==> src/rtl/dnn_vec_sender_pkg.sv <==
// rtl/dnn_vec_sender_pkg.sv - shared defaults, FSM encoding and width helper for the DNN vector sender
package dnn_vec_sender_pkg;

    localparam int DW_DEF    = 20;
    localparam int NFEAT_DEF = 39;
    localparam int GAP_DEF   = 20;

    typedef enum logic {
        FILL = 1'b0,
        SEND = 1'b1
    } state_t;

    // Bits needed to count 0..maxval, never less than one so GAP=0 still has a counter.
    function automatic int cnt_width(input int maxval);
        return (maxval < 1) ? 1 : $clog2(maxval + 1);
    endfunction

endpackage

==> src/rtl/dnn_vec_sender_if.sv <==
// rtl/dnn_vec_sender_if.sv - feature write port and DNN vector output bundle
interface dnn_vec_sender_if #(
    parameter int DW = dnn_vec_sender_pkg::DW_DEF
);
    logic          wr_en;
    logic [DW-1:0] wr_data;
    logic          wr_ready;
    logic [DW-1:0] vec_out;
    logic          dv_out;
    logic          sof_out;
    logic          eof_out;

    modport master (
        output wr_en, wr_data,
        input  wr_ready, vec_out, dv_out, sof_out, eof_out
    );

    modport slave (
        input  wr_en, wr_data,
        output wr_ready, vec_out, dv_out, sof_out, eof_out
    );

endinterface

==> src/rtl/dnn_feat_ram.sv <==
// rtl/dnn_feat_ram.sv - NFEAT x DW feature buffer, one write port, asynchronous read port
module dnn_feat_ram
    import dnn_vec_sender_pkg::*;
#(
    parameter int DW    = DW_DEF,
    parameter int NFEAT = NFEAT_DEF,
    parameter int AW    = (NFEAT < 2) ? 1 : $clog2(NFEAT)
) (
    input  logic          clk,
    input  logic          we,
    input  logic [AW-1:0] waddr,
    input  logic [DW-1:0] wdata,
    input  logic [AW-1:0] raddr,
    output logic [DW-1:0] rdata
);

    logic [DW-1:0] mem [NFEAT];

    always_ff @(posedge clk) begin
        if (we) begin
            mem[waddr] <= wdata;
        end
    end

    assign rdata = mem[raddr];

endmodule

==> src/rtl/dnn_vec_sender.sv <==
// rtl/dnn_vec_sender.sv - buffers one frame of features, then plays it to the DNN with GAP idle cycles between words
module dnn_vec_sender
    import dnn_vec_sender_pkg::*;
#(
    parameter int DW    = DW_DEF,
    parameter int NFEAT = NFEAT_DEF,
    parameter int GAP   = GAP_DEF
) (
    input  logic             clk,
    input  logic             reset,
    dnn_vec_sender_if.slave  vs,
    output logic             busy,
    output logic             overflow
);

    localparam int PW = cnt_width(NFEAT);
    localparam int GW = cnt_width(GAP);
    localparam int AW = (NFEAT < 2) ? 1 : $clog2(NFEAT);

    state_t        state_q, state_d;
    logic [PW-1:0] wr_ptr_q, wr_ptr_d;
    logic [PW-1:0] rd_ptr_q, rd_ptr_d;
    logic [GW-1:0] gap_q, gap_d;
    logic [DW-1:0] vec_q, vec_d;
    logic          dv_q, dv_d;
    logic          sof_q, sof_d;
    logic          eof_q, eof_d;
    logic          ovf_q, ovf_d;
    logic          ram_we;
    logic [DW-1:0] ram_rdata;

    dnn_feat_ram #(
        .DW    (DW),
        .NFEAT (NFEAT),
        .AW    (AW)
    ) u_ram (
        .clk   (clk),
        .we    (ram_we),
        .waddr (wr_ptr_q[AW-1:0]),
        .wdata (vs.wr_data),
        .raddr (rd_ptr_q[AW-1:0]),
        .rdata (ram_rdata)
    );

    always_ff @(posedge clk or negedge reset) begin
        if (!reset) begin
            state_q  <= FILL;
            wr_ptr_q <= '0;
            rd_ptr_q <= '0;
            gap_q    <= '0;
            vec_q    <= '0;
            dv_q     <= 1'b0;
            sof_q    <= 1'b0;
            eof_q    <= 1'b0;
            ovf_q    <= 1'b0;
        end else begin
            state_q  <= state_d;
            wr_ptr_q <= wr_ptr_d;
            rd_ptr_q <= rd_ptr_d;
            gap_q    <= gap_d;
            vec_q    <= vec_d;
            dv_q     <= dv_d;
            sof_q    <= sof_d;
            eof_q    <= eof_d;
            ovf_q    <= ovf_d;
        end
    end

    always_comb begin
        state_d  = state_q;
        wr_ptr_d = wr_ptr_q;
        rd_ptr_d = rd_ptr_q;
        gap_d    = gap_q;
        vec_d    = vec_q;
        dv_d     = 1'b0;
        sof_d    = 1'b0;
        eof_d    = 1'b0;
        ram_we   = 1'b0;
        ovf_d    = ovf_q | (vs.wr_en & (state_q != FILL));

        case (state_q)
            FILL: begin
                if (vs.wr_en) begin
                    ram_we = 1'b1;
                    if (wr_ptr_q == PW'(NFEAT - 1)) begin
                        state_d  = SEND;
                        wr_ptr_d = '0;
                        rd_ptr_d = '0;
                        gap_d    = '0;
                    end else begin
                        wr_ptr_d = wr_ptr_q + 1'b1;
                    end
                end
            end
            SEND: begin
                // The last pulse has to stay inside SEND, so the hand-back waits one edge.
                if (eof_q) begin
                    state_d = FILL;
                    gap_d   = '0;
                end else if (gap_q == GW'(GAP)) begin
                    vec_d    = ram_rdata;
                    dv_d     = 1'b1;
                    sof_d    = (rd_ptr_q == '0);
                    eof_d    = (rd_ptr_q == PW'(NFEAT - 1));
                    rd_ptr_d = rd_ptr_q + 1'b1;
                    gap_d    = '0;
                end else begin
                    gap_d = gap_q + 1'b1;
                end
            end
            default: begin
                state_d = FILL;
            end
        endcase
    end

    assign vs.wr_ready = (state_q == FILL);
    assign vs.vec_out  = vec_q;
    assign vs.dv_out   = dv_q;
    assign vs.sof_out  = sof_q;
    assign vs.eof_out  = eof_q;
    assign busy        = (state_q == SEND);
    assign overflow    = ovf_q;

endmodule

==> src/flat_wrapper.sv <==
// flat-port wrapper written by rule: the top's interface ports become plain ports
module dnn_vec_sender_flat import dnn_vec_sender_pkg::*;
#(
    parameter int DW    = DW_DEF,
    parameter int NFEAT = NFEAT_DEF,
    parameter int GAP   = GAP_DEF
)
  (clk, reset, busy, overflow, vs_wr_en, vs_wr_data, vs_wr_ready, vs_vec_out, vs_dv_out, vs_sof_out, vs_eof_out);
  dnn_vec_sender_if #(.DW(DW)) vs_i ();
  input  logic clk;
  input  logic reset;
  output logic busy;
  output logic overflow;
  input wire logic [$bits(vs_i.wr_en)-1:0] vs_wr_en;
  input wire logic [$bits(vs_i.wr_data)-1:0] vs_wr_data;
  output wire logic [$bits(vs_i.wr_ready)-1:0] vs_wr_ready;
  output wire logic [$bits(vs_i.vec_out)-1:0] vs_vec_out;
  output wire logic [$bits(vs_i.dv_out)-1:0] vs_dv_out;
  output wire logic [$bits(vs_i.sof_out)-1:0] vs_sof_out;
  output wire logic [$bits(vs_i.eof_out)-1:0] vs_eof_out;
  assign vs_i.wr_en = vs_wr_en;
  assign vs_i.wr_data = vs_wr_data;
  assign vs_wr_ready = vs_i.wr_ready;
  assign vs_vec_out = vs_i.vec_out;
  assign vs_dv_out = vs_i.dv_out;
  assign vs_sof_out = vs_i.sof_out;
  assign vs_eof_out = vs_i.eof_out;
  dnn_vec_sender #(.DW(DW), .NFEAT(NFEAT), .GAP(GAP)) u_core (.clk(clk), .reset(reset), .vs(vs_i), .busy(busy), .overflow(overflow));
endmodule
==> config.mk <==
export PLATFORM = asap7
export DESIGN_NAME = dnn_vec_sender_flat
export DESIGN_NICKNAME = d
export VERILOG_FILES = /design/src/rtl/dnn_vec_sender_pkg.sv /design/src/rtl/dnn_vec_sender_if.sv /design/src/rtl/dnn_feat_ram.sv /design/src/rtl/dnn_vec_sender.sv /design/src/flat_wrapper.sv
export SDC_FILE = /design/constraint.sdc
export NUM_CORES = 1
export LEC_CHECK = 0
export ABC_AREA = 1
export BUFFER_PORTS_ARGS = -buffer_cell BUFx2_ASAP7_75t_R
export CORE_ASPECT_RATIO = 2
export CORE_UTILIZATION = 39
export CORNER = TC
export CTS_CLUSTER_DIAMETER = 5
export CTS_CLUSTER_SIZE = 40
export DETAILED_ROUTE_END_ITERATION = 10
export PLACE_DENSITY = 0.53
export SYNTH_ARGS = -nofsm -noshare
export SYNTH_HDL_FRONTEND = slang
export SYNTH_SLANG_ARGS = --single-unit
export TNS_END_PERCENT = 100
==> constraint.sdc <==
# times in ps, capacitances in fF
create_clock -name clk -period 720 [get_ports clk]
set_input_delay 144 -clock clk [delete_from_list [all_inputs] [get_ports clk]]
set_output_delay 144 -clock clk [all_outputs]
set_load 1 [all_outputs]
Word-level counts from Yosys, hierarchy flattened. Memory sizes are Yosys's and may differ from the RTL's. A register that Yosys moved wholly into a read port is not among the register bits. Cells that the tools add are included.

Bits in registers: 22. RAM bits: 780. Bits of input ports: 23. Output and inout bits: 26. Logic and storage cells: 57. Memories kept: 1.

Add/sub/neg operators: 3. Eq/ne operators: 7. Muxes and demuxes: 28. Bitwise gates (word level): 4. Reductions and logical operators: 6.

Memory list: u_core.u_ram.mem (words 39, width 20, rd ports 1, clocked after memory_dff 1, wr ports 1, RTL line dnn_feat_ram.sv:17) `logic [DW-1:0] mem [NFEAT];`.

Operators by type and width (count): 6-bit 2-to-1 mux (5); 5-bit 2-to-1 mux (4); 1-bit 2-to-1 mux (16); 6-bit by 1-bit adder with 6-bit output, second input constant (2); 6-bit equality test, second input constant (2); 6-bit one-hot mux with 2 select lines (1); 5-bit one-hot mux with 2 select lines (1); 6-bit zero test (1); 2-bit inequality test, second input constant (3); 5-bit by 1-bit adder with 5-bit output, second input constant (1); 5-bit equality test, second input constant (1); 2-bit AND reduction (2); 4-bit AND reduction (1); 3-bit AND reduction (1); 2-bit by 1-bit inequality test with 1-bit output, second input constant (1); 1-bit NOT (2); 1-bit one-hot mux with 2 select lines (1); 1-bit AND (1); 1-bit zero test (1); 1-bit bitwise OR (1).

Longest topological paths before layout. Gate-level depths: netlist of the first run.

Word-level depth: 4. Mapped depth: 11. Gate-level depth less buffers: 8.

By module. Synthesis of the first run repeated with hierarchy kept, for this count alone.

Cell total of the unflattened synthesis: 4580. Area, all modules: 594.616 um2.

By module, submodules not included: dnn_feat_ram (instances 1, cells each 4358, area each 562.292 um2, seq. area each 227.448 um2); dnn_vec_sender (instances 1, cells each 222, area each 32.324 um2, seq. area each 15.921 um2).

Worst setup path after synthesis of the first run. No wires, ideal clock.

Path kind: input port to flip-flop. Start: in vs_wr_en. End: mem u_core.u_ram.mem[29][1] in the netlist's numbering. Arrival: 304.1 ps. Required time: 702.0 ps. Path slack: 398.0 ps. Stages: 7. Buffers on the path: 2. Cell sequence: AND3x2 > AND3x4 > BUFx12f > NAND2x2 > BUFx3 > NAND2x1 > OA21x2.

Longest elaborated chain between the ends: 4.

RTL lines: start, declared (RTL line flat_wrapper.sv:14) `input wire logic [$bits(vs_i.wr_en)-1:0] vs_wr_en;`; 1-bit 2-to-1 mux (RTL line dnn_vec_sender.sv:83) `if (vs.wr_en) begin`; 1-bit 2-to-1 mux (RTL line dnn_vec_sender.sv:81) `case (state_q)`; 1-bit 2-to-1 mux (RTL line dnn_feat_ram.sv:20) `if (we) begin`; 1-bit 2-to-1 mux (implied by the code) (RTL line dnn_feat_ram.sv:21) `mem[waddr] <= wdata;`; end, declared (RTL line dnn_feat_ram.sv:17).

Every way passes these cells.

==> flow_summary.ini, run 1 <==
[timing]
hold_viol = 0
fin_crit_ps = 498
fmax_ghz = 2.01
fin_skew_ps = 13.4
setup_viol = 0
whs_ps = 56.7
tns_ps = 0
report.final.slew_viol_count = 0
period_share_pct = 69.2
rsz0062_at_grt = no
tightest_slew_ps = 307
max_slew_margin_pct = 4.20

[die]
io_pins = 49
start_util_pct = 39.3
dieArea_um2 = 1670
core_um2 = 1490
rows = 202
die_height_um = 56.8
die_w_um = 29.4

[synth]
synth_top_area_share_pct = 38.8
synth.largest_area_cell = DFFHQNx1
ys.flop_type = DFFHQNx1
yosysSeqAreaShare_pct = 41.5
synthCells = 4506
synth_cell_types = 37
async_reset_ff_share_pct = 5.11
syn_area_um2 = 586
ys_warn_count = 1
ys_ff_latch = 822
syn_area_per_cell_um2 = 0.130
synth.area.top_cells = DFFHQNx1 39%, NOR2x1 14%, AO21x1 8.5%

[placed_design]
numPortBuffers = 48
routabilityCongestion = 0.573
place.detailed.instances = 4787
placed_cell_area_um2 = 578
hpwl_um = 9080

[clocking]
cts_resized = 0
cts.sinks = 822
postCtsSetupRepairBufs = 0
cts-hold-fix-buffers = 0
cts_tree = done
ctsHtreeMaxLevel = 3
path_clk_slew_ps = 14
clk_latency_ps = 102
root_buffer = BUFx16f
numCtsBuffers = 80
clk_path_buf_depth = 3

[finish]
num-nets-final = 4387
multi_input_area_um2 = 293
area_growth_pct = 7.06
diodes = 0
instances_no_fill = 4937
drive_gt1_share_pct = 14.6
final_area_um2 = 628
regArea_um2 = 243
num-fill-cells = 7415

[global_routing]
m3_usage_pct = 25.0
grt_pass1_vias = 33443
grt_first_pass_wirelength_um = 21200
grt_max_degree = 114
use_m2_pct = 22.2
top_usage_layer = M3
groute.layer.m4.usage_pct = 1.20
grtUsageTotal_pct = 10.5
grt_overflow = 0

[power]
p_leak_nw = 660
intPower_mw = 2.62
switching_share_pct = 20.9
power.density_nw_per_um2 = 5280
vdd_ir_drop_max_mv = 3.51
pwr-share-clk_pct = 58.6
p_sw_mw = 0.692
seqPwrFrac_pct = 40.4
total_power_mw = 3.31
combPwrFrac_pct = 1.0

[drt]
drt_first_pass_iters = 4
num_vias = 37297
wl_m2_um = 5470
wire_per_inst_um = 2.97
routed_wl_um = 14700
ant_nets = 0
dr.first_iter.drc_count = 583
wl_m4_um = 695
wl_m3_um = 8240
viasPerCell = 7.55
drc = 0

[setup_path]
critPathLaunchType = flop
worst-path-max-fanout = 57
crit_type = reg -> reg
critPathArrivalTime_ps = 586
cp.required_ps = 808
end_kind = flop

[worst_hold_path]
hp-class = in -> async

[outcome]
status = finished clean

[job]
drv_cap = 0
-- per-stage QoR --
| step | util (%) | setup WS (ps) |
|---|---|---|
| 4_1_cts | 42.0 | 223 |
| 5_1_grt | 42.0 | 202 |
| 2_1_floorplan | - | 398 |
| 6_report | 42.0 | 222 |
| 3_5_place_dp | 38.7 | 233 |
| 3_3_place_gp | 38.7 | 234 |
-- critical path: stages, from the launching register on --
cell	delay [ps]
DFFASRHQNx1	71
BUFx6f	67
NAND2x1	145
BUFx6f	64
AOI21x1	27
NOR3x1	16
AOI21x1	19
NAND2x1	23
AOI21x1	11
-- per-layer routing --
| layer | up-vias | share of wire, % |
|---|---|---|
| M1 | 14323 | - |
| M4 | 189 | 4.7 |
| M2 | 21493 | 37 |
| M5 | 0 | 1.8 |
| M7 | - | 0 |
| M3 | 1292 | 56 |
| M6 | 0 | 0 |
-- layout make-up --
type | instances | area share [%]
timing repair buffer | 117 | 1.81
tap | 506 | 2.35
inverter | 312 | 2.25
sequential | 822 | 38.8
clock inverter | 51 | 1.60
clock buffer | 98 | 6.24
tie | 42 | 0.293
multi-input combinational | 2989 | 46.7
-- placed cells by master, fill, tap and decap left out, types with 7 or more instances in the layout --
cell type	count
AO21x1	569
AOI21x1	299
CKINVDCx5p33	9
AND2x2	38
NOR3x1	40
NAND2x2	8
INVx3	10
OA21x2	269
OAI21x1	317
AND3x1	28
AOI22x1	60
AO221x1	20
TIEHIx1	42
NAND2x1	311
NOR2x1	969
INVx5	10
BUFx3	48
BUFx2	51
AO21x2	40
INVx2	7
BUFx24	85
BUFx10	13
INVx1	301
DFFHQNx1	780
DFFASRHQNx1	42
BUFx6f	15
-- cells in the mapped netlist, drive strengths merged, types with 2 or more instances --
master and instances:
AOI21 299, NAND2 319, AND5 2, NOR2 970, BUF 382, AO21 609, DFFHQN 780, AND2 44
AO221 20, INV 312, OA21 269, XOR2 3, OAI21 317, AOI22 60, NOR3 40, DFFASRHQN 42
AND3 33
-- final timing paths --
kind | start | to | slack, ps | cells past startpoint
worst min-delay path | reset | u_core.vs.vec_out[10] | 57 | 1
min in group clk | u_core.u_ram.mem[32][16] | u_core.u_ram.mem[32][16] | 65 | 2
worst max register to register | u_core.rd_ptr_q[2] | u_core.vs.vec_out[14] | 222 | 8
worst min register to register | u_core.u_ram.mem[32][16] | u_core.u_ram.mem[32][16] | 65 | 2
max in group asynchronous | reset | u_core.vs.vec_out[1] | 531 | 2
worst max-delay path | u_core.rd_ptr_q[2] | u_core.vs.vec_out[14] | 222 | 8
-- power by group through the flow --
stage               sequential, mW  clock [mW]  combinational (mW)
global placement              1.38           0              0.0340
global route                  1.34        2.00              0.0355
floorplan                     1.38           0              0.0221
CTS                           1.34        1.96              0.0339
finish                        1.34        1.94              0.0332
detailed placement            1.38           0              0.0339
-- registers in the layout (all words and copies together), names as in the netlist, 5 cells and up --
register / flops
u_core.rd_ptr_q: 6
u_core.wr_ptr_q: 6
u_core.u_ram.mem: 780
u_core.vs.vec_out: 20
u_core.gap_q: 5
-- logic make-up (layout without fill, tap and decap cells) --
kind of cell / count (synthesis) / count (layout) / synth area share (%)
AOI/OAI and AO/OA: 1576 / 1576 / 28.2
and+or+nand+nor: 1410 / 1410 / 21.8
DFF: 822 / 822 / 41.5
buffers and inverters: 694 / 578 / 8.49
xor gates and xnor gates: 3 / 3 / 0.0821
other: 1 / 42 / 0.00746
No activity file was read; power rests on OpenSTA's default activity.
==> run 2, diff against run 1 <==
- ABC_AREA: 1 -> 0
- clock period: 720 -> 486 ps (I/O delays scaled with it)
==> run 2 against run 1 <==
  * Wire length down 2.1%
  * Highest routed layer unchanged
  * Fmax grew 20%
  * Cell count shrank 5.6%
  * Via count down 1.9%
  * Clock skew rose by 0.69 ps
  * Non-clock buffer count up 42
  * Largest cell class unchanged
  * Combinational power grew 28%
  * Flip-flop and latch count unchanged
  * Sequential power grew 48%
==> flow_summary.ini, run 2 <==
[outcome]
status = finished clean

[global_routing]
grt_pass1_vias = 32072
grt_max_degree = 70
grt_first_pass_wirelength_um = 20500
grt_overflow = 0
grtUsageTotal_pct = 10.9

[power]
vdd_ir_drop_max_mv = 4.29
p_leak_nw = 615
switching_share_pct = 19.8
p_sw_mw = 0.929
combPwrFrac_pct = 0.9
power.density_nw_per_um2 = 7950
total_power_mw = 4.70
intPower_mw = 3.77
pwr-share-clk_pct = 56.9
seqPwrFrac_pct = 42.2

[clocking]
numCtsBuffers = 71
clk_path_buf_depth = 3
cts.sinks = 822
ctsHtreeMaxLevel = 3
cts_resized = 0
cts_tree = done
cts-hold-fix-buffers = 0
root_buffer = BUFx16f
clk_latency_ps = 102
postCtsSetupRepairBufs = 0
path_clk_slew_ps = 13

[setup_path]
cp_cell_sequence = BUFx10 > BUFx3 > NAND2x1 > OA211x2 > OR3x1 > AND3x1 > OR4x1 > OA211x2
cp.buffers_inverters = 2
cp.required_ps = 575
cpMostUsedCell = OA211x2
worst-path-max-fanout = 66
slowest_delay_ps = 75
critPathTopFamily = simple AND/OR/NAND/NOR gates
end_kind = flop
crit_type = reg -> reg
critical_path.slowest_cell = DFFASRHQNx1
critPathLaunchType = flop
critPathArrivalTime_ps = 503

[placed_design]
pre_cts_slack_ps = 86.3
routabilityCongestion = 0.560
numPortBuffers = 48
hpwl_um = 8760

[drt]
wl_m3_um = 7770
dr.first_iter.drc_count = 779
num_vias = 36579
viasPerCell = 7.85
wire_per_inst_um = 3.08
ant_nets = 0
wl_m2_um = 5540
drc = 0
wl_m4_um = 843
routed_wl_um = 14400
drt_first_pass_iters = 5

[timing]
fin_skew_ps = 14.0
fin_ws_ps = 71.9
hold_viol = 0
tns_ps = 0
report.final.slew_viol_count = 0
period_share_pct = 85.2
rsz0062_at_grt = no
fin_crit_ps = 414
fmax_ghz = 2.41
tightest_slew_ps = 204
max_slew_margin_pct = 36.1
whs_ps = 20.4
setup_viol = 0

[synth]
synth.largest_area_cell = DFFHQNx1
synth_commonest_cells = 996 x AO21x1, 780 x DFFHQNx1, 758 x NOR2x1
syn_area_um2 = 545
synthCells = 4238
syn_area_per_cell_um2 = 0.129
yosysSeqAreaShare_pct = 44.7
async_reset_ff_share_pct = 5.11
ys_ff_latch = 822
synth_cell_types = 36
synth.area.top_cells = DFFHQNx1 42%, AO21x1 16%, NOR2x1 12%
synth.most_common_cell = AO21x1
ys.flop_type = DFFHQNx1
synth_top_area_share_pct = 41.7
ys_warn_count = 1

[finish]
layout_common_cells = 996 x AO21x1, 780 x DFFHQNx1, 758 x NOR2x1
area_growth_pct = 8.32
num-nets-final = 4137
utilization_pct = 42.5
diodes = 0
drive_gt1_share_pct = 21.0
largest_reg_flops = 780
largest_register = u_core.u_ram.mem
final_common_cell = AO21x1

[job]
drv_cap = 0

[die]
die_w_um = 28.4
start_util_pct = 39.2
io_pins = 49
dieArea_um2 = 1560
core_um2 = 1390
rows = 195
die_height_um = 54.9

[worst_hold_path]
hp-class = in -> async
## run 2: worst paths after layout
path,slack [ps],start,cells after the start,endpoint
worst min-delay path,20,reset,1,u_core.vs.vec_out[1]
min in group clk,39,vs_wr_en,2,u_core.overflow
max in group asynchronous,341,reset,2,u_core.vs.vec_out[9]
worst max register to register,72,u_core.rd_ptr_q[1],8,u_core.vs.vec_out[10]
worst max-delay path,72,u_core.rd_ptr_q[1],8,u_core.vs.vec_out[10]
worst min register to register,65,u_core.u_ram.mem[15][13],2,u_core.u_ram.mem[15][13]
## run 2: kinds of logic (layout without fill, tap and decap cells)
| kind of cell | Yosys count | count (layout) | synth area share [%] |
|---|---|---|---|
| AO/OA/AOI/OAI | 1437 | 1437 | 25.9 |
| AND/OR/NAND/NOR | 1355 | 1355 | 21.9 |
| flip-flops | 822 | 822 | 44.7 |
| buffers and inverters | 616 | 510 | 7.31 |
| XOR/XNOR | 7 | 7 | 0.206 |
| other | 1 | 42 | 0.00803 |
## run 2: layer usage
metal  up-vias  global-route usage [%]  part of all wire [%]
M1       13859                       -                     -
M6           0                       0                     0
M5           0                    1.56                   1.5
M3        1516                    24.8                    54
M7           -                       0                     0
M2       21045                    24.2                    39
M4         159                    1.50                   5.9
## run 2: per-stage QoR
step,std cells,instance area [µm²]
global placement,4529,547
finish,4661,590
global route,4661,590
CTS,4661,590
floorplan,4279,547
detailed placement,4529,547
## run 2: cell type report
class | instances | area (µm²)
tie cells | 42 | 1.84
well taps | 488 | 14.2
fillers | 6829 | 800
inverters | 219 | 9.71
flip-flops and latches | 822 | 243
multi-input cells | 2799 | 262
clock inverters | 28 | 5.19
repair buffers | 159 | 16.4
clock buffers | 104 | 37.8
## run 2: worst reg2reg max path, stage delays in order (launching register included)
cell         delay [ps]
DFFASRHQNx1          75
BUFx10               38
BUFx3               110
NAND2x1              17
OA211x2              36
OR3x1                29
AND3x1               24
OR4x1                39
OA211x2              36
## run 2: power groups by stage
stage	registers (mW)	logic (mW)	clock network, mW
finish	1.98	0.0425	2.67
detailed placement	2.04	0.0430	0
global route	1.98	0.0453	2.76
global placement	2.04	0.0432	0
CTS	1.98	0.0431	2.70
floorplan	2.04	0.0343	0
